## config.mk

```make
export PLATFORM = asap7
export DESIGN_NAME = wb_queue
export DESIGN_NICKNAME = d
export VERILOG_FILES = /design/src/rtl/wb_queue.sv
export SDC_FILE = /design/constraint.sdc
export NUM_CORES = 1
export LEC_CHECK = 0
export ABC_AREA = 1
export CAP_MARGIN = 0
export CELL_PAD_IN_SITES_DETAIL_PLACEMENT = 0
export CELL_PAD_IN_SITES_GLOBAL_PLACEMENT = 1
export CORE_ASPECT_RATIO = 0.7
export CORE_MARGIN = 1
export CORE_UTILIZATION = 45
export CORNER = BC
export CTS_BUF_LIST = BUFx4_ASAP7_75t_R
export DETAILED_ROUTE_END_ITERATION = 10
export DONT_BUFFER_PORTS = 1
export PLACE_DENSITY_LB_ADDON = 0.05
export SLEW_MARGIN = 20
export SYNTH_ARGS = -nofsm -noshare
export SYNTH_HDL_FRONTEND = slang
export SYNTH_SLANG_ARGS = --single-unit
```

## constraint.sdc

```tcl
# times in ps, capacitances in fF
create_clock -name clk -period 291 [get_ports clk]
set_input_delay 58.2 -clock clk [delete_from_list [all_inputs] [get_ports clk]]
set_output_delay 58.2 -clock clk [all_outputs]
set_load 0.5 [all_outputs]
```

## src/rtl/wb_queue.sv

```systemverilog
// Writeback queue feeding the register bank, with a per-register busy scoreboard.
// Optional bypass search of pending writes enabled by defining WB_BYPASS_EN.
module wb_queue #(
  parameter int DEPTH  = 4,
  parameter int DATA_W = 8,
  parameter int REG_AW = 2
) (
  input  logic                   clk,
  input  logic                   rst_n,
  input  logic                   in_valid,
  output logic                   in_ready,
  input  logic [REG_AW-1:0]      in_rs,
  input  logic [DATA_W-1:0]      in_data,
  input  logic                   wb_stall,
  input  logic                   flush,
  output logic                   WR,
  output logic [REG_AW-1:0]      rs,
  output logic [DATA_W-1:0]      data,
  output logic [2**REG_AW-1:0]   busy,
  output logic [$clog2(DEPTH):0] count,
  input  logic [REG_AW-1:0]      fwd_rs,
  output logic                   fwd_hit,
  output logic [DATA_W-1:0]      fwd_data
);

  localparam int AW   = $clog2(DEPTH);
  localparam int CW   = AW + 1;
  localparam int NREG = 2**REG_AW;
  localparam int BW   = $clog2(DEPTH + 2);

  logic [REG_AW-1:0] mem_rs   [DEPTH];
  logic [DATA_W-1:0] mem_data [DEPTH];
  logic [AW-1:0]     head;
  logic [AW-1:0]     tail;
  logic [BW-1:0]     pend [NREG];

  logic push;
  logic pop;

  assign in_ready = (count < CW'(DEPTH));
  assign push     = in_valid && in_ready && !flush;
  assign pop      = (count != '0) && !wb_stall && !flush;

  always_ff @(posedge clk) begin
    if (push) begin
      mem_rs[tail]   <= in_rs;
      mem_data[tail] <= in_data;
    end
  end

  always_ff @(posedge clk or negedge rst_n) begin
    if (!rst_n) begin
      head  <= '0;
      tail  <= '0;
      count <= '0;
    end else if (flush) begin
      head  <= '0;
      tail  <= '0;
      count <= '0;
    end else begin
      if (push)
        tail <= tail + AW'(1);
      if (pop)
        head <= head + AW'(1);
      if (push && !pop)
        count <= count + CW'(1);
      else if (pop && !push)
        count <= count - CW'(1);
    end
  end

  // Bank-side registers; rs/data hold their last value when idle.
  always_ff @(posedge clk or negedge rst_n) begin
    if (!rst_n) begin
      WR   <= 1'b0;
      rs   <= '0;
      data <= '0;
    end else begin
      WR <= pop;
      if (pop) begin
        rs   <= mem_rs[head];
        data <= mem_data[head];
      end
    end
  end

  // Pending-write counters: +1 on push, -1 as the WR cycle retires.
  always_ff @(posedge clk or negedge rst_n) begin
    if (!rst_n) begin
      for (int r = 0; r < NREG; r++)
        pend[r] <= '0;
    end else begin
      for (int r = 0; r < NREG; r++) begin
        if (flush)
          pend[r] <= '0;
        else if ((push && in_rs == REG_AW'(r))
                 && !(WR && rs == REG_AW'(r)))
          pend[r] <= pend[r] + BW'(1);
        else if ((WR && rs == REG_AW'(r))
                 && !(push && in_rs == REG_AW'(r)))
          pend[r] <= pend[r] - BW'(1);
      end
    end
  end

  always_comb begin
    busy = '0;
    for (int r = 0; r < NREG; r++)
      busy[r] = (pend[r] != '0);
  end

`ifdef WB_BYPASS_EN
  logic [AW-1:0] idx;

  // Oldest first, so a later match overrides: youngest wins.
  always_comb begin
    fwd_hit  = 1'b0;
    fwd_data = '0;
    idx      = '0;
    if (WR && rs == fwd_rs) begin
      fwd_hit  = 1'b1;
      fwd_data = data;
    end
    for (int i = 0; i < DEPTH; i++) begin
      idx = head + AW'(i);
      if (CW'(i) < count && mem_rs[idx] == fwd_rs) begin
        fwd_hit  = 1'b1;
        fwd_data = mem_data[idx];
      end
    end
  end
`else
  logic unused_fwd;

  assign unused_fwd = ^fwd_rs;
  assign fwd_hit    = 1'b0;
  assign fwd_data   = '0;
`endif

endmodule

```

## asap7_excerpts/config.mk

```make
# Excerpt of asap7/config.mk
# A value set with ?= is a default, which the design's own settings replace.
export DONT_USE_CELLS          = *x1p*_ASAP7* *xp*_ASAP7*
export DONT_USE_CELLS          += SDF* ICG*
export MIN_ROUTING_LAYER       ?= M2
export MIN_CLK_ROUTING_LAYER   ?= M4
export MAX_ROUTING_LAYER       ?= M7
```

## asap7_excerpts/tech.lef

```lef
# Excerpt of asap7/lef/asap7_tech_1x_201209.lef
LAYER M1
  TYPE ROUTING ;
  DIRECTION VERTICAL ;
  PITCH 0.036 ;
  WIDTH 0.018 ;
END M1
LAYER M2
  TYPE ROUTING ;
  DIRECTION HORIZONTAL ;
  WIDTH 0.018 ;
  PITCH 0.045 0.036 ;
END M2
LAYER M3
  TYPE ROUTING ;
  DIRECTION VERTICAL ;
  PITCH 0.036 ;
  WIDTH 0.018 ;
END M3
LAYER M4
  TYPE ROUTING ;
  DIRECTION HORIZONTAL ;
  PITCH 0.048 ;
  WIDTH 0.024 ;
END M4
LAYER M5
  TYPE ROUTING ;
  DIRECTION VERTICAL ;
  PITCH 0.048 ;
  WIDTH 0.024 ;
END M5
LAYER M6
  TYPE ROUTING ;
  DIRECTION HORIZONTAL ;
  PITCH 0.064 ;
  WIDTH 0.032 ;
END M6
LAYER M7
  TYPE ROUTING ;
  DIRECTION VERTICAL ;
  PITCH 0.064 ;
  WIDTH 0.032 ;
  TYPE ROUTING ;
  DIRECTION VERTICAL ;
END M7
# Excerpt of asap7/lef/asap7sc7p5t_28_R_1x_220121a.lef
SITE asap7sc7p5t
  CLASS CORE ;
  SIZE 0.054 BY 0.270 ;
END asap7sc7p5t
```

## asap7_excerpts/setRC.tcl

```tcl
# Excerpt of asap7/setRC.tcl
# Resistance in kohm and capacitance in fF, per um of wire. Final timing uses extracted values instead.
set_layer_rc -layer M2 -resistance 4.62311E-02 -capacitance 1.84542E-01
set_layer_rc -layer M3 -resistance 3.63251E-02 -capacitance 1.53955E-01
set_layer_rc -layer M4 -resistance 2.03083E-02 -capacitance 1.89434E-01
set_layer_rc -layer M5 -resistance 1.93005E-02 -capacitance 1.71593E-01
set_layer_rc -layer M6 -resistance 1.18619E-02 -capacitance 1.76146E-01
set_layer_rc -layer M7 -resistance 1.25311E-02 -capacitance 1.47030E-01
set_wire_rc -signal -resistance 3.23151E-02 -capacitance 1.73323E-01
set_wire_rc -clock -resistance 5.13971E-02 -capacitance 1.44549E-01
```

## asap7_excerpts/cells.lib

```liberty
/* An excerpt, not the whole library; the values are those that the flow read. It holds, for a
   selection of cell families, the type with the most total area after synthesis of the first run.
   Some cells of the worst setup path after synthesis of the first run are included. Some of that
   path's arcs have their delay table, in full. Of an arc's conditions, only those that set its
   delay on the path are kept. The other tables are samples, cut to their first index points. Units
   and nominal conditions, the same in each file, are given once. Other cells, attributes and tables
   are omitted. */
/* asap7/lib/NLDM/asap7sc7p5t_AO_RVT_FF_nldm_211120.lib.gz */
library (asap7sc7p5t_AO_RVT_FF_nldm_211120) {
  delay_model : table_lookup;
  capacitive_load_unit (1,ff);
  leakage_power_unit : "1pW";
  time_unit : "1ps";
  voltage_unit : "1V";
  nom_temperature : 0;
  nom_voltage : 0.77;
  operating_conditions (PVT_0P77V_0C) {
    process : 1;
    temperature : 0;
    voltage : 0.77;
  }
  power_lut_template (power_template_7x7_x1) {
    variable_1 : input_transition_time;
    variable_2 : total_output_net_capacitance;
  }
  cell (AO21x1_ASAP7_75t_R) {
    area : 0.08748;
    leakage_power () {
      value : 82.0151;
    }
    pin (Y) {
      direction : output;
      function : "(A1 * A2) + (B)";
      internal_power () {
        related_pin : "B";
        when : "(!A1 * !A2)";
        rise_power (power_template_7x7_x1) {
          index_1 ("5, 10");
          index_2 ("0.72, 1.44, 2.88");
          values ( \
            "0.124563, 0.130423, 0.135505", \
            "0.118582, 0.123404, 0.128664" \
          );
        }
      }
    }
    pin (A1) {
      direction : input;
      capacitance : 0.620008;
      rise_capacitance : 0.620008;
      fall_capacitance : 0.611597;
    }
    pin (A2) {
      direction : input;
      capacitance : 0.634173;
      rise_capacitance : 0.634173;
      fall_capacitance : 0.634001;
    }
    pin (B) {
      direction : input;
      capacitance : 0.634463;
      rise_capacitance : 0.626818;
      fall_capacitance : 0.634463;
    }
  }
}
/* asap7/lib/NLDM/asap7sc7p5t_OA_RVT_FF_nldm_211120.lib.gz */
library (asap7sc7p5t_OA_RVT_FF_nldm_211120) {
  cell (OAI21x1_ASAP7_75t_R) {
    area : 0.11664;
    leakage_power () {
      value : 91.5746;
    }
    pin (Y) {
      direction : output;
      function : "(!A1 * !A2) + (!B)";
    }
    pin (A1) {
      direction : input;
      capacitance : 1.23921;
      rise_capacitance : 1.23921;
      fall_capacitance : 1.22492;
    }
    pin (A2) {
      direction : input;
      capacitance : 1.07892;
      rise_capacitance : 1.07761;
      fall_capacitance : 1.07892;
    }
    pin (B) {
      direction : input;
      capacitance : 1.37889;
      rise_capacitance : 1.37827;
      fall_capacitance : 1.37889;
    }
  }
}
/* asap7/lib/NLDM/asap7sc7p5t_SIMPLE_RVT_FF_nldm_211120.lib.gz */
library (asap7sc7p5t_SIMPLE_RVT_FF_nldm_250407) {
  lu_table_template (delay_template_7x7) {
    variable_1 : input_net_transition;
    variable_2 : total_output_net_capacitance;
  }
  cell (FAx1_ASAP7_75t_R) {
    area : 0.20412;
    pin (CON) {
      direction : output;
      function : "(!A * !B) + (!A * !CI) + (!B * !CI)";
      timing () {
        related_pin : "CI";
        timing_sense : negative_unate;
        timing_type : combinational;
        when : "(A * !B)";
        cell_fall (delay_template_7x7) {
          index_1 ("5, 10, 20, 40, 80, 160, 320");
          index_2 ("0.72, 1.44, 2.88, 5.76, 11.52, 23.04, 46.08");
          values ( \
            "10.9892, 14.0294, 19.9788, 31.7355, 55.1373, 101.879, 195.346", \
            "12.4386, 15.5025, 21.48, 33.2613, 56.6808, 103.44, 196.913", \
            "15.3452, 18.5059, 24.4997, 36.3204, 59.7828, 106.553, 200.036", \
            "19.2568, 23.4233, 30.4684, 42.4802, 65.9482, 112.765, 206.252", \
            "24.2047, 29.6151, 38.8998, 53.9053, 78.3794, 125.249, 218.742", \
            "30.1801, 37.2975, 49.3791, 69.267, 100.411, 150.234, 243.798", \
            "37.2115, 46.3424, 62.2412, 88.3059, 129.615, 193.806, 293.949" \
          );
        }
      }
    }
    pin (SN) {
      direction : output;
      function : "(A * B * !CI) + (A * !B * CI) + (!A * B * CI) + (!A * !B * !CI)";
    }
    pin (A) {
      direction : input;
      capacitance : 2.04328;
      rise_capacitance : 2.04328;
      fall_capacitance : 2.0414;
    }
    pin (B) {
      direction : input;
      capacitance : 2.24198;
      rise_capacitance : 2.23871;
      fall_capacitance : 2.24198;
    }
    pin (CI) {
      direction : input;
      capacitance : 1.65129;
      rise_capacitance : 1.64904;
      fall_capacitance : 1.65129;
    }
  }
  cell (NAND2x1_ASAP7_75t_R) {
    area : 0.08748;
    cell_leakage_power : 73.0228;
    leakage_power () {
      value : 73.0228;
    }
    pin (Y) {
      direction : output;
      function : "(!A) + (!B)";
    }
    pin (A) {
      direction : input;
      capacitance : 1.07898;
      rise_capacitance : 1.07898;
      fall_capacitance : 1.04531;
    }
    pin (B) {
      direction : input;
      capacitance : 1.08055;
      rise_capacitance : 1.07894;
      fall_capacitance : 1.08055;
    }
  }
  cell (NOR2x1_ASAP7_75t_R) {
    area : 0.08748;
    cell_leakage_power : 45.8729;
    leakage_power () {
      value : 45.8729;
    }
    pin (Y) {
      direction : output;
      function : "(!A * !B)";
    }
    pin (A) {
      direction : input;
      capacitance : 1.08944;
      rise_capacitance : 1.05275;
      fall_capacitance : 1.08944;
    }
    pin (B) {
      direction : input;
      capacitance : 1.10419;
      rise_capacitance : 1.10419;
      fall_capacitance : 1.10223;
    }
  }
  cell (OR3x1_ASAP7_75t_R) {
    area : 0.08748;
    pin (Y) {
      direction : output;
      function : "(A) + (B) + (C)";
      timing () {
        related_pin : "A";
        timing_sense : positive_unate;
        timing_type : combinational;
        cell_fall (delay_template_7x7) {
          index_1 ("5, 10, 20, 40, 80, 160, 320");
          index_2 ("0.72, 1.44, 2.88, 5.76, 11.52, 23.04, 46.08");
          values ( \
            "17.9991, 20.5635, 24.8166, 32.2026, 45.8747, 72.5993, 125.823", \
            "19.2306, 21.7854, 26.045, 33.4353, 47.1098, 73.841, 127.065", \
            "22.079, 24.6317, 28.8915, 36.2849, 49.9621, 76.7037, 129.928", \
            "26.5332, 29.1725, 33.542, 41.0852, 54.8386, 81.5859, 134.822", \
            "33.1559, 35.8486, 40.2492, 47.8224, 61.7935, 88.764, 142.04", \
            "43.2044, 46.103, 50.6897, 58.3465, 72.2511, 99.2284, 152.798", \
            "59.3552, 62.4705, 67.4788, 75.4555, 89.3861, 116.242, 169.615" \
          );
        }
      }
    }
    pin (A) {
      direction : input;
      capacitance : 0.653695;
      rise_capacitance : 0.653695;
      fall_capacitance : 0.652467;
    }
    pin (B) {
      direction : input;
      capacitance : 0.613187;
      rise_capacitance : 0.60146;
      fall_capacitance : 0.613187;
    }
    pin (C) {
      direction : input;
      capacitance : 0.646268;
      rise_capacitance : 0.633163;
      fall_capacitance : 0.646268;
    }
  }
}
/* asap7/lib/NLDM/asap7sc7p5t_SEQ_RVT_FF_nldm_220123.lib */
library (asap7sc7p5t_SEQ_RVT_FF_nldm_220123) {
  power_lut_template (passive_power_template_7x1) {
    variable_1 : input_transition_time;
  }
  cell (DFFHQNx1_ASAP7_75t_R) {
    area : 0.2916;
    leakage_power () {
      value : 150.698;
    }
    pin (QN) {
      direction : output;
      function : "IQN";
    }
    pin (CLK) {
      direction : input;
      capacitance : 0.52201;
      rise_capacitance : 0.517449;
      fall_capacitance : 0.52201;
      internal_power () {
        when : "(!D * !QN)";
        fall_power (passive_power_template_7x1) {
          index_1 ("5, 10, 20");
          values ( \
            "0.729938, 0.724046, 0.718802" \
          );
        }
      }
    }
    pin (D) {
      direction : input;
      capacitance : 0.62135;
      rise_capacitance : 0.62135;
      fall_capacitance : 0.619256;
    }
    ff (IQN,IQNN) {
      clocked_on : "CLK";
      next_state : "!D";
    }
  }
}
```

# Word-level counts from Yosys, hierarchy flattened
# Memory sizes are Yosys's and may differ from the RTL's. A register that Yosys moved wholly into a read port is not among the register bits.
# Cells that the tools add are included.
# Widths: inputs -> output; s select.
# totals
regBits	20
ram_bits	40
inputBits	17
wordCells	100
mem_count	2
# op_classes
n_addsub	12
n_lt_le_gt_ge	1
eq_ne	6
mux	21
reduce_logical	50
# memory_table
memory	words	width	rd	rd_ports_with_merged_regs	wr	line_no	rtl
mem_data	4	8	1	1	1	32	logic [DATA_W-1:0] mem_data [DEPTH];
mem_rs	4	2	1	1	1	31	logic [REG_AW-1:0] mem_rs [DEPTH];
# ops
op	n
$mux 3	15
$reduce_bool 3->1	10
$logic_and 1x1->1	22
$add 3x1->3 const B	5
$sub 3x1->3 const B	5
$logic_not 1->1	14
$eq 2x2->1 const B	4
$mux 2	4
$add 2x1->2 const B	2
$eq 2x1->1 const B	2
$logic_not 2->1	2
$reduce_bool 2->1	2
$lt 3x3->1 const B	1
$mux 1	2

# Logic depth before layout (Yosys ltp)
# Gate-level depths: netlist of the first run.
# logic_depth
depth_word	9
ltp_mapped	9

# Worst setup path after synthesis of the first run
# No wires, ideal clock.
# synth_timing
kind	reg-to-reg
from	register count[2]
to	register count[1]
arrival_ps	215.0
t_required_ps	275.6
path_slack_ps	60.6
path_stages_with_launch	10
period_less_slack_ps	230.4
path_cell_list	DFFASRHQNx1 INVx2 OR3x1 NAND2x2 BUFx2 AND2x2 FAx1 AND2x2 NAND2x1 OAI21x1
# synth_via
elab_chain_len	7
elab_cells_between_ends	13
cone_classes	1 x order compare; 2 x mux; 10 x reduce/logical
# synth_rtl
item	line_no	rtl
from (decl)	20	output logic [$clog2(DEPTH):0] count,
from (signal assigned)	66	count <= count + CW'(1);
from (signal assigned)	68	count <= count - CW'(1);
branches (longest 7 deep; another with $lt 3x3->1)	--	
# Parallel ways; which one is timed is not known.
# A chain may end at the register's enable or synchronous reset.

# Final worst setup path of the first run
# Ends and elaborated chain as after synthesis.

# Cells and area after synthesis of the first run, for the excerpt's cell types
# synth_cell_usage
lib_cell	n	area_um2
DFFHQNx1	40	11.664
AO21x1	94	8.223
NOR2x1	58	5.074
OAI21x1	30	3.499
NAND2x1	22	1.925
FAx1	1	0.204
OR3x1	2	0.175
other types (27)	154	22.541
total	401	53.304

# Slew, load and delay along the worst setup path after synthesis of the first run
# No wires, ideal clock.
# synth_launch
kind	reg-to-reg
launch_clk_at_ps	0.0
# synth_path_arcs
lib_cell	pins	edges	input_transition_ps	load_fF	arc_delay_ps	t_out_ps
DFFASRHQNx1	CLK to QN	rise to rise	0.0	5.30	52.9	52.9
INVx2	A to Y	rise to fall	41.2	3.44	13.9	66.8
OR3x1	A to Y	fall to fall	17.2	2.22	26.1	92.9
NAND2x2	B to Y	fall to rise	15.9	7.44	18.3	111.2
BUFx2	A to Y	rise to rise	28.4	6.21	25.7	136.9
AND2x2	A to Y	rise to rise	21.7	1.65	18.0	154.9
FAx1	CI to CON	rise to fall	10.0	1.08	14.0	168.8
FAx1	CON to SN	fall to rise	25.9	0.58	13.2	182.1
AND2x2	B to Y	rise to rise	26.7	1.08	19.2	201.3
NAND2x1	A to Y	rise to fall	8.0	1.38	7.6	208.9
OAI21x1	B to Y	fall to rise	12.7	0.62	6.0	215.0
# synth_path_end
arrival_ps	215.0
t_required_ps	275.6
path_slack_ps	60.6

==> results by group, run 1 <==
Hold path
  – Hold path start: in_data[3]
  – Hold Path Sink: mem_data[0][3]
  – Hold Path Cell Cnt: 1
  – Hold crit path type: in2reg

Route
  – WL M2: around 440 µm
  – Vias per inst: 6.57
  – Initial drt markers: 63
  – Routed wl M4: 74 µm
  – 1st-pass router iterations: 3
  – WL M3: roughly 380 µm
  – Antenna Violating Nets Remaining: 0
  – Avg WL per Cell: approximately 1.9 µm
  – Via count: 3276
  – # DRC: 0
  – Final wirelength: 930 µm

Floorplanning
  – Core Box Area: approximately 120 µm²
  – Die width: 15.0 µm
  – FP Rows: 33
  – Die height: about 11 µm
  – Die ar.: about 170 µm²
  – Starting Density: a little under half
  – Io pins: 45

Setup path
  – Max stage delay on crit path: between 50 and 60 ps
  – Number of buffers and inverters on the critical path: 1
  – WS Path Type: reg2reg
  – Top cell by count, worst path: AND2x2
  – CP max FO: 18
  – Top Family by Delay on Critical Path: simple AND/OR/NAND/NOR gates
  – FF-to-FF Start: count[2]
  – CP arrival: about 270 ps
  – Critical-path cell list: INVx2, OR3x1, NAND2x2, AND2x2, FAx1, AND2x2, NAND2x1, OAI21x1
  – Critical Path RT: approximately 320 ps
  – Reg2reg path depth: 8
  – Startpoint types: flip-flop
  – RR Endpoint: count[1]
  – CP endpoint kind: flip-flop
  – Reg2Reg Setup Slack: roughly 57 ps
  – Slowest CP cell: DFFASRHQNx1

Cells and area
  – # fillers: 620
  – Reg area: roughly 23 µm²
  – Share of cells above drive strength 1: approximately 16%
  – ANT cells: 0
  – Final Util: 49.1%
  – Layout area overhead: 6.32%
  – Layout net count: approximately 450
  – Multi-input logic area: about 26 µm²

Global route
  – Grt ovf: 0
  – Global-route wire length before repair: 1490 µm
  – Pin count of the biggest net entering global routing: 31
  – Global Route Usage Sum: ~7%
  – Vias in the first global route: 2974

Yosys
  – Post-Syn Area per Cell: 0.133 µm²
  – Cell taking the most area after synthesis: DFFHQNx1
  – Register area share after synthesis: a little over two fifths
  – Synth Register Bits: 70
  – Syn Inst Count: approximately 400
  – Warnings from Yosys: 1
  – Synth cell types: 34
  – Top post-synthesis cells by area: DFFHQNx1 22%, DFFASRHQNx1 21%, AO21x1 15%
  – Area share of the largest cell type after synthesis: 21.9%
  – Mapped Area: ~53 µm²

Placement
  – Detailed placer's ending HPWL: ~650 µm
  – Port Buffer Count: 0
  – GPL Wtd Cong: 0.554

Power and ir drop
  – Pwr/cell area: roughly 28000 nW/µm²
  – Total Power: approximately 1.6 mW
  – Max VDD drop: a little under 5000 µV
  – Leakage: approximately 30 nW

Clocking
  – Clock Sinks: 70
  – Worst skew pair latency: around 47 ps
  – H-tree levels: 3
  – CTS clock-pin slew for the worst setup and hold paths: ~18 ps
  – TritonCTS clock tree: built
  – Bufs on Longest Clock Path: 2
  – Root Buffer: BUFx4
  – CTS buffer count: 9

Timing
  – Clock Skew: 3.49 ps
  – RSZ-0062 raised after global routing: no
  – Setup TNS: 0 ps
  – Max-slew violation count: 0
  – Fin crit share: 80.3%
  – Final Hold Viols: 0
  – Actual slew at the worst max-slew pin: roughly 120 ps
  – Minimum clock period after layout: ~230 ps
  – Final number of setup-violating endpoints: 0
  – Maximum clock rate: between 4000 and 5000 MHz
  – Relative slew margins: 61.8%

Run status
  – Status: completed

Job
  – Max Cap Viol: 0
area by class of cell:
| type | instances | share of cell area, % |
|---|---|---|
| multi-input combinational | 267 | 46.6 |
| sequential | 70 | 40.6 |
| tap | 66 | 3.40 |
| tie | 39 | 3.01 |
| inverter | 34 | 2.80 |
| clock buffer | 10 | 1.80 |
| timing repair buffer | 7 | 1.05 |
| clock inverter | 6 | 0.643 |
cells in the mapped netlist (all sizes together):
library cell	count
NOR3	1
OR2	2
NAND3	2
NOR2	62
AO32	1
OR3	2
AOI21	4
DFFHQN	40
AND4	1
XNOR2	2
INV	34
TIEHI	1
XOR2	5
AO21	95
AND2	16
TIELO	1
BUF	28
OA21	5
AND3	4
DFFASRHQN	30
NAND2	32
OAI21	30
FA	1
OAI22	2
registers in the layout (all words and copies together), names as in the netlist:
signal    cells
head          2
WR            1
count         3
rs            2
data          8
tail          2
pend         12
mem_rs        8
mem_data     32
report_power, final:
part | internal (mW) | leakage (nW) | switching, mW
Sequential | 0.620 | 9.13 | 0.139
Clock | 0.0894 | 0.973 | 0.128
Combinational | 0.330 | 19.8 | 0.296
per-layer routing:
metal / up-vias / global-route usage (%) / share of wire [%]
M7: - / 0 / 0
M4: 31 / 2.91 / 8.0
M1: 1304 / - / -
M3: 123 / 11.8 / 40
M2: 1818 / 18.0 / 48
M5: 0 / 2.26 / 4.1
M6: 0 / 0 / 0
cells by family (layout without fill, tap and decap cells):
kind of cell             after synthesis  count (layout)  synth area share (%)
AO/OA/AOI/OAI                        137             137                  24.8
AND/OR/NAND/NOR                      122             122                  22.3
flip-flops                            70              70                  43.2
buffers and inverters                 62              57                  7.03
XOR/XNOR                               7               7                  2.16
other                                  2              39                 0.164
adder cells (fa/ha/maj)                1               1                 0.383
cell usage in the layout, fill, tap and decap left out, types with 2 or more instances in the layout:
cell	count
NAND2x2	10
OR3x1	2
INVx1	29
AO21x1	94
TIELOx1	9
INVx3	3
AOI21x1	4
NOR2x1	58
BUFx4	10
DFFASRHQNx1	30
OA21x2	5
XOR2x2	3
XNOR2x2	2
AND2x2	15
AND3x1	4
NAND3x1	2
NOR2x2	4
INVx2	8
XOR2x1	2
DFFHQNx1	40
OAI22x1	2
BUFx3	6
TIEHIx1	30
OAI21x1	30
NAND2x1	22
through the flow:
| step | std cells | worst slack (ps) | hold slack (ps) | cell area [µm²] |
|---|---|---|---|---|
| after global routing | 499 | 48.4 | 9.04 | 56.7 |
| after global placement | 482 | 60.8 | 38.1 | 55.2 |
| after detailed placement | 482 | 59.5 | 38.8 | 55.2 |
| after floorplan | 438 | 60.6 | 36.9 | 54.9 |
| after CTS | 499 | 55.8 | 10.2 | 56.7 |
| final | 499 | 57.2 | 11.8 | 56.7 |
repair_timing:
action / CTS / global route
endpoints found under the hold margin: 30 / 0
hold buffers: 1 / 0
setup buffers: 0 / 0
resized for setup: 0 / 0
how the worst max path moves through the flow:
stage               startpoint  endpoint  slack, ps  cells after the start
floorplan             count[2]  count[1]         61                      9
global placement      count[2]  count[1]         61                      8
detailed placement    count[2]  count[1]         59                      8
CTS                   count[2]  count[1]         56                      8
global route          count[2]  count[1]         48                      8
finish                count[2]  count[1]         57                      8
Power figures use the tool's default switching activity.
==> run 2, diff against run 1 <==
==> constraint.sdc (replaced) <==
# times in ps, capacitances in fF
create_clock -name clk -period 200 [get_ports clk]
set_input_delay 40 -clock clk [delete_from_list [all_inputs] [get_ports clk]]
set_output_delay 40 -clock clk [all_outputs]
set_load 0.5 [all_outputs]
==> run 2 against run 1 <==
  * Design area is 5.5% higher
  * Largest power group unchanged
  * Fmax increased by 20%
  * Die area unchanged
  * Wire length up 0.54%
  * Sequential power grew 44%
  * Clock power is 56% higher
  * Sequential cell count is the same
  * Via count grew 0.58%
  * Largest cell class unchanged
  * Global-route usage grew 0.15 points
  * First-iteration DRC count up 3.2%
  * Critical path type unchanged
  * Hold slack lost 7.5 ps
==> results by group, run 2 (same netlist as run 1, synthesis figures left out) <==
Global route
  – Pin count of the biggest net entering global routing: 31 (unchanged)
  – Global Route Usage Sum: 7.23% (was 7.08%)
  – Vias in the first global route: 3083 (was 2974)
  – Global-route wire length before repair: 1520 µm (was 1490 µm)
  – Grt ovf: 0 (unchanged)

Setup path
  – WS Path Type: reg2reg (unchanged)
  – Critical-path cell list: BUFx3, INVx2, OR3x1, NAND2x2, AND2x4, FAx1, AND2x2, NAND2x1, OAI21x1 (was INVx2, OR3x1, NAND2x2, AND2x2, FAx1, AND2x2, NAND2x1, OAI21x1)
  – Max stage delay on crit path: 50 ps (was 59 ps)
  – RR Endpoint: count[1] (unchanged)
  – Crit path to: count[1] (unchanged)
  – Reg2reg path depth: 9 (was 8)
  – CP max FO: 3 (was 18)
  – CP arrival: 228 ps (was 266 ps)
  – FF-to-FF Start: count[2] (unchanged)
  – CP startpoint: count[2] (unchanged)
  – Slowest CP cell: DFFASRHQNx1 (unchanged)
  – CP endpoint kind: flip-flop (unchanged)
  – Startpoint types: flip-flop (unchanged)
  – Reg2Reg Setup Slack: 5 ps (was 57 ps)
  – Critical Path RT: 233 ps (was 323 ps)

Clocking
  – Cells resized by post-CTS repair: 0 (unchanged)
  – Clock Sinks: 70 (unchanged)
  – Root Buffer: BUFx4 (unchanged)
  – TritonCTS clock tree: built (unchanged)
  – Bufs on Longest Clock Path: 2 (unchanged)
  – Worst skew pair latency: 47 ps (about the same)
  – CTS buffer count: 9 (unchanged)
  – H-tree levels: 3 (unchanged)
  – CTS clock-pin slew for the worst setup and hold paths: 18 ps (about the same)

Floorplanning
  – Starting Density: 46.2% (unchanged)
  – FP Rows: 33 (unchanged)
  – Die height: 11.1 µm (unchanged)
  – Die width: 15.0 µm (unchanged)
  – Core Box Area: 115 µm² (unchanged)
  – Io pins: 45 (unchanged)
  – Die ar.: 167 µm² (unchanged)

Power and ir drop
  – Total Power: 2.42 mW (was 1.60 mW)
  – Pwr/cell area: 40400 nW/µm² (was 28300 nW/µm²)
  – Leakage: 32.5 nW (was 29.9 nW)
  – Max VDD drop: 7750 µV (was 4900 µV)

Route
  – WL M3: 383 µm (was 375 µm)
  – Initial drt markers: 65 (was 63)
  – Vias per inst: 6.22 (was 6.57)
  – Final wirelength: 935 µm (was 930 µm)
  – Antenna Violating Nets Remaining: 0 (unchanged)
  – # DRC: 0 (unchanged)
  – WL M2: 452 µm (was 442 µm)
  – Avg WL per Cell: 1.76 µm (was 1.86 µm)
  – Via count: 3295 (was 3276)
  – 1st-pass router iterations: 2 (was 3)
  – Routed wl M4: 66 µm (was 74 µm)

Placement
  – # placed instances: 500 (was 482)
  – GPL Wtd Cong: 0.533 (was 0.554)
  – Worst Setup Slack post-DPL: 4.84 ps (was 59.5 ps)
  – Port Buffer Count: 0 (unchanged)
  – Detailed placer's ending HPWL: 675 µm (was 648 µm)

Job
  – Max Cap Viol: 0 (unchanged)

Cells and area
  – Reg with most FFs: mem_data (unchanged)
  – Multi-input logic area: 26.5 µm² (was 26.4 µm²)
  – Share of cells above drive strength 1: 22.2% (was 16.4%)
  – Post-Layout Cell Count: 530 (was 499)
  – Largest regs: mem_data: 32 flops, pend: 12 flops (unchanged)
  – Most common cell after layout, fill and taps aside: AO21x1 (unchanged)
  – Max reg flops: 32 (unchanged)
  – Commonest non-fill, non-tap cells in the layout: 94 x AO21x1, 58 x NOR2x1, 40 x DFFHQNx1 (unchanged)
  – Reg area: 23.0 µm² (unchanged)
  – ANT cells: 0 (unchanged)
  – Layout net count: 477 (was 446)
  – Layout area overhead: 12.1% (was 6.32%)
  – # fillers: 652 (was 620)

Hold path
  – Hold crit path type: in2reg (unchanged)

Timing
  – Final setup slack of the worst path: 5.25 ps (was 57.2 ps)
  – Fin crit share: 97.4% (was 80.3%)
  – Maximum clock rate: 5130 MHz (was 4280 MHz)
  – RSZ-0062 raised after global routing: yes (was no)
  – Max-slew violation count: 0 (unchanged)
  – Clock Skew: 2.55 ps (was 3.49 ps)
  – Final Hold Viols: 0 (unchanged)
  – Final number of setup-violating endpoints: 0 (unchanged)
  – Relative slew margins: 66.2% (was 61.8%)
  – Actual slew at the worst max-slew pin: 108 ps (was 122 ps)
  – Setup TNS: 0 ps (unchanged)
  – Minimum clock period after layout: 195 ps (was 234 ps)
  – Hold Worst Slack: 4.29 ps (was 11.8 ps)

Run status
  – Status: completed (unchanged)
-- run 2: cell types whose count changed in the layout (fill, tap and decap cells not counted) --
| cell | before | now |
|---|---|---|
| INVx4 | 0 | 2 |
| CKINVDCx5p33 | 0 | 1 |
| BUFx6f | 0 | 3 |
| BUFx3 | 6 | 22 |
| INVx1 | 29 | 28 |
| INVx5 | 0 | 1 |
| AND2x2 | 15 | 14 |
| BUFx4 | 10 | 9 |
| AND2x4 | 1 | 2 |
| INVx2 | 8 | 6 |
| BUFx2 | 1 | 13 |
-- run 2: repair_timing --
| action | 4_1_cts | 5_1_grt |
|---|---|---|
| hold endpoints to repair | 72 | 1 |
| hold buffers | 12 | 1 |
| setup buffers | 0 | 1 |
| endpoints found under the setup margin | 0 | 3 |
-- run 2: worst min-delay path by stage --
stage,cells past startpoint,slack (ps),from,end
CTS,3,1,flush,count[0]
finish,3,4,flush,pend[7]
global placement,0,24,rst_n,count[1]
floorplan,0,23,rst_n,WR
global route,3,2,flush,pend[7]
detailed placement,0,24,rst_n,count[1]
-- run 2: where the power goes --
| part | switching (mW) | internal [mW] | total (mW) |
|---|---|---|---|
| combinational | 0.457 | 0.529 | 0.986 |
| sequential | 0.191 | 0.901 | 1.09 |
| clock | 0.210 | 0.129 | 0.339 |
| total | 0.858 | 1.56 | 2.42 |
-- run 2: area by class of cell --
cell class	instances	area share, %
Multi-Input combinational cell	267	44.3
Sequential cell	70	38.5
Timing Repair Buffer	38	5.54
Tap cell	66	3.22
Tie cell	39	2.85
Inverter	34	2.66
Clock buffer	9	1.54
Clock inverter	7	1.34
-- run 2: through the flow --
stage               util [%]  cell area [µm²]
finish                  51.8             59.8
global route            51.8             59.8
CTS                     51.6             59.6
detailed placement      49.4             57.0
global placement        49.4             57.0
floorplan                  -             55.1
-- run 2: per-layer routing --
metal  global-route usage, %  vias up  part of all wire, %
M1                         -     1367                    -
M2                      18.7     1769                   48
M3                      12.2      127                   41
M4                      2.91       32                  7.1
M5                      1.88        0                  3.5
M6                         0        0                    0
M7                         0        -                    0
-- run 2: critical path, delay by kind of cell, from the launching register on --
| kind | cells | cell delay, ps |
|---|---|---|
| DFF | 1 | 50 |
| adders and majority gates | 1 | 25 |
| and+or+nand+nor | 5 | 73 |
| AOI/OAI and AO/OA | 1 | 6 |
| buffers and inverters | 2 | 26 |
==> run 3, diff against run 2 <==
--- a/config.mk
+++ b/config.mk
@@ -7,8 +7,6 @@
 export LEC_CHECK = 0
 export ABC_AREA = 1
 export CAP_MARGIN = 0
-export CELL_PAD_IN_SITES_DETAIL_PLACEMENT = 0
-export CELL_PAD_IN_SITES_GLOBAL_PLACEMENT = 1
 export CORE_ASPECT_RATIO = 0.7
 export CORE_MARGIN = 1
 export CORE_UTILIZATION = 45
@@ -16,7 +14,7 @@
 export CTS_BUF_LIST = BUFx4_ASAP7_75t_R
 export DETAILED_ROUTE_END_ITERATION = 10
 export DONT_BUFFER_PORTS = 1
-export PLACE_DENSITY_LB_ADDON = 0.05
+export PLACE_DENSITY = 0.66
 export SLEW_MARGIN = 20
 export SYNTH_ARGS = -nofsm -noshare
 export SYNTH_HDL_FRONTEND = slang
==> run 3 against run 2 <==
  * Die area is the same
  * Critical path depth unchanged
  * Sequential share of layout area up 0.52 points
==> results by group, run 3 (same netlist as run 1, synthesis figures left out) <==
Setup path
  – Slowest CP cell: DFFASRHQNx1 (unchanged)
  – Reg2reg path depth: 9 (unchanged)
  – CP max FO: 3 (unchanged)
  – Number of buffers and inverters on the critical path: 2 (unchanged)
  – CP arrival: 229 ps (was 228 ps)
  – Critical-path cell list: BUFx3, INVx2, OR3x1, NAND2x2, AND2x4, FAx1, AND2x2, NAND2x1, OAI21x1 (unchanged)
  – CP endpoint kind: flip-flop (unchanged)
  – Critical Path Stages: 9 (unchanged)
  – Reg2Reg Setup Slack: 5 ps (about the same)
  – FF-to-FF Start: count[2] (unchanged)
  – Critical Path RT: 233 ps (about the same)
  – Top Family by Delay on Critical Path: simple AND/OR/NAND/NOR gates (unchanged)
  – Max stage delay on crit path: 50 ps (about the same)
  – Startpoint types: flip-flop (unchanged)
  – WS Path Type: reg2reg (unchanged)
  – CP startpoint: count[2] (unchanged)

Floorplanning
  – FP Rows: 33 (unchanged)
  – Die ar.: 167 µm² (unchanged)
  – Die height: 11.1 µm (unchanged)
  – Core Box Area: 115 µm² (unchanged)
  – Starting Density: 46.2% (unchanged)
  – Die width: 15.0 µm (unchanged)
  – Io pins: 45 (unchanged)

Power and ir drop
  – Gate power share: 40.7% (was 40.8%)
  – Sequential power share: 45.9% (was 45.2%)
  – Sw Pwr: 844 µW (was 858 µW)
  – Pwr/cell area: 40500 nW/µm² (was 40400 nW/µm²)
  – Total Power: 2.39 mW (was 2.42 mW)
  – Int Pwr: 1.54 mW (was 1.56 mW)
  – Clock network power share: 13.5% (was 14.0%)
  – Sw Share: 35.4% (was 35.5%)
  – Leakage: 32.0 nW (was 32.5 nW)
  – Max VDD drop: 7510 µV (was 7750 µV)

Placement
  – Detailed placer's ending HPWL: 651 µm (was 675 µm)
  – Port Buffer Count: 0 (unchanged)
  – GPL Wtd Cong: 0.535 (was 0.533)
  – Cell Area, Placed: 56.7 µm² (was 57.0 µm²)

Route
  – Avg WL per Cell: 1.70 µm (was 1.76 µm)
  – Via count: 3351 (was 3295)
  – Initial drt markers: 90 (was 65)
  – Antenna Violating Nets Remaining: 0 (unchanged)
  – Final wirelength: 892 µm (was 935 µm)
  – 1st-pass router iterations: 4 (was 2)
  – # DRC: 0 (unchanged)
  – Vias per inst: 6.40 (was 6.22)

Clocking
  – Clock Sinks: 70 (unchanged)
  – CTS buffer count: 9 (unchanged)
  – Worst skew pair latency: 47 ps (about the same)
  – TritonCTS clock tree: built (unchanged)
  – Post-CTS Setup Bufs: 0 (unchanged)
  – CTS clock-pin slew for the worst setup and hold paths: 17 ps (was 18 ps)
  – H-tree levels: 3 (unchanged)
  – Root Buffer: BUFx4 (unchanged)
  – Bufs on Longest Clock Path: 2 (unchanged)

Hold path
  – Hold path start: flush (unchanged)
  – Hold crit path type: in2reg (unchanged)
  – Hold Path Cell Cnt: 3 (unchanged)

Cells and area
  – Commonest non-fill, non-tap cells in the layout: 94 x AO21x1, 58 x NOR2x1, 40 x DFFHQNx1 (unchanged)
  – Most common cell after layout, fill and taps aside: AO21x1 (unchanged)
  – Largest regs: mem_data: 32 flops, pend: 12 flops (unchanged)
  – Reg with most FFs: mem_data (unchanged)
  – Max reg flops: 32 (unchanged)
  – Layout area overhead: 10.6% (was 12.1%)
  – # fillers: 599 (was 652)
  – Final Util: 51.1% (was 51.8%)
  – Layout net count: 471 (was 477)
  – Share of cells above drive strength 1: 21.2% (was 22.2%)
  – ANT cells: 0 (unchanged)
  – Design area: 59.0 µm² (was 59.8 µm²)

Timing
  – Clock Skew: 3.21 ps (was 2.55 ps)
  – Relative slew margins: 65.9% (was 66.2%)
  – Actual slew at the worst max-slew pin: 109 ps (was 108 ps)
  – Final number of setup-violating endpoints: 0 (unchanged)
  – Maximum clock rate: 5120 MHz (was 5130 MHz)
  – Minimum clock period after layout: 195 ps (about the same)
  – Max-slew violation count: 0 (unchanged)
  – Final Hold Viols: 0 (unchanged)
  – RSZ-0062 raised after global routing: yes (unchanged)
  – Fin crit share: 97.7% (was 97.4%)

Global route
  – Pin count of the biggest net entering global routing: 31 (unchanged)
  – Vias in the first global route: 3152 (was 3083)
  – Global Route Usage Sum: 6.94% (was 7.23%)
  – Grt ovf: 0 (unchanged)
  – Global-route wire length before repair: 1480 µm (was 1520 µm)

Run status
  – Status: completed (unchanged)

Job
  – Max Cap Viol: 0 (unchanged)
[run 3: cell type report]
| cell class | instances | area (µm²) | share of cell area, % |
|---|---|---|---|
| clock buffer | 9 | 0.919 | 1.56 |
| tap | 66 | 1.92 | 3.26 |
| sequential | 70 | 23.0 | 39.1 |
| timing repair buffer | 32 | 2.80 | 4.75 |
| clock inverter | 7 | 0.510 | 0.865 |
| multi-input combinational | 267 | 26.5 | 44.9 |
| inverter | 34 | 1.59 | 2.69 |
| tie | 39 | 1.71 | 2.89 |
[run 3: metal layers]
layer	routed length, µm	vias to the layer above	GRT usage [%]
M2	382	1793	16.6
M6	0	0	0
M1	-	1354	-
M4	85	39	2.98
M7	0	-	0
M3	392	165	12.6
M5	32	0	1.96
[run 3: timing repair]
item                       CTS  global route
gates resized for setup      0             0
hold buffers                12             0
hold endpoints to repair    72             0
setup endpoints to repair    0             1
[run 3: path summary, 6_finish.rpt]
path,end
worst max-delay path,count[1]
worst min-delay path,count[0]
worst max register to register,count[1]
worst min register to register,data[0]
max in group asynchronous,data[3]
min in group asynchronous,count[0]
[run 3: worst reg2reg max path: cells and delay by family, from the launching register on]
kind	cells	stage delay, ps
buffers and inverters	2	26
DFF	1	50
and+or+nand+nor	5	74
AOI/OAI and AO/OA	1	6
adders and majority gates	1	26
[run 3: power groups by stage]
stage / logic [mW] / clock network, mW / registers (mW)
6_report: 0.971 / 0.321 / 1.09
5_1_grt: 1.02 / 0.344 / 1.11
4_1_cts: 0.977 / 0.328 / 1.10
3_5_place_dp: 0.961 / 0 / 1.11
3_3_place_gp: 0.951 / 0 / 1.11
2_1_floorplan: 0.864 / 0 / 1.10
[run 3: metrics by stage]
step / instances / TNS (ps) / setup WS, ps / hold WS [ps]
after floorplan: 438 / -22.9 / -18.5 / 23.1
after global placement: 496 / 0 / 6.61 / 24.1
after detailed placement: 496 / 0 / 5.81 / 24.1
after CTS: 524 / 0 / 2.72 / 1.17
after global routing: 524 / -0.816 / -0.816 / 2.03
final: 524 / 0 / 4.68 / 2.52
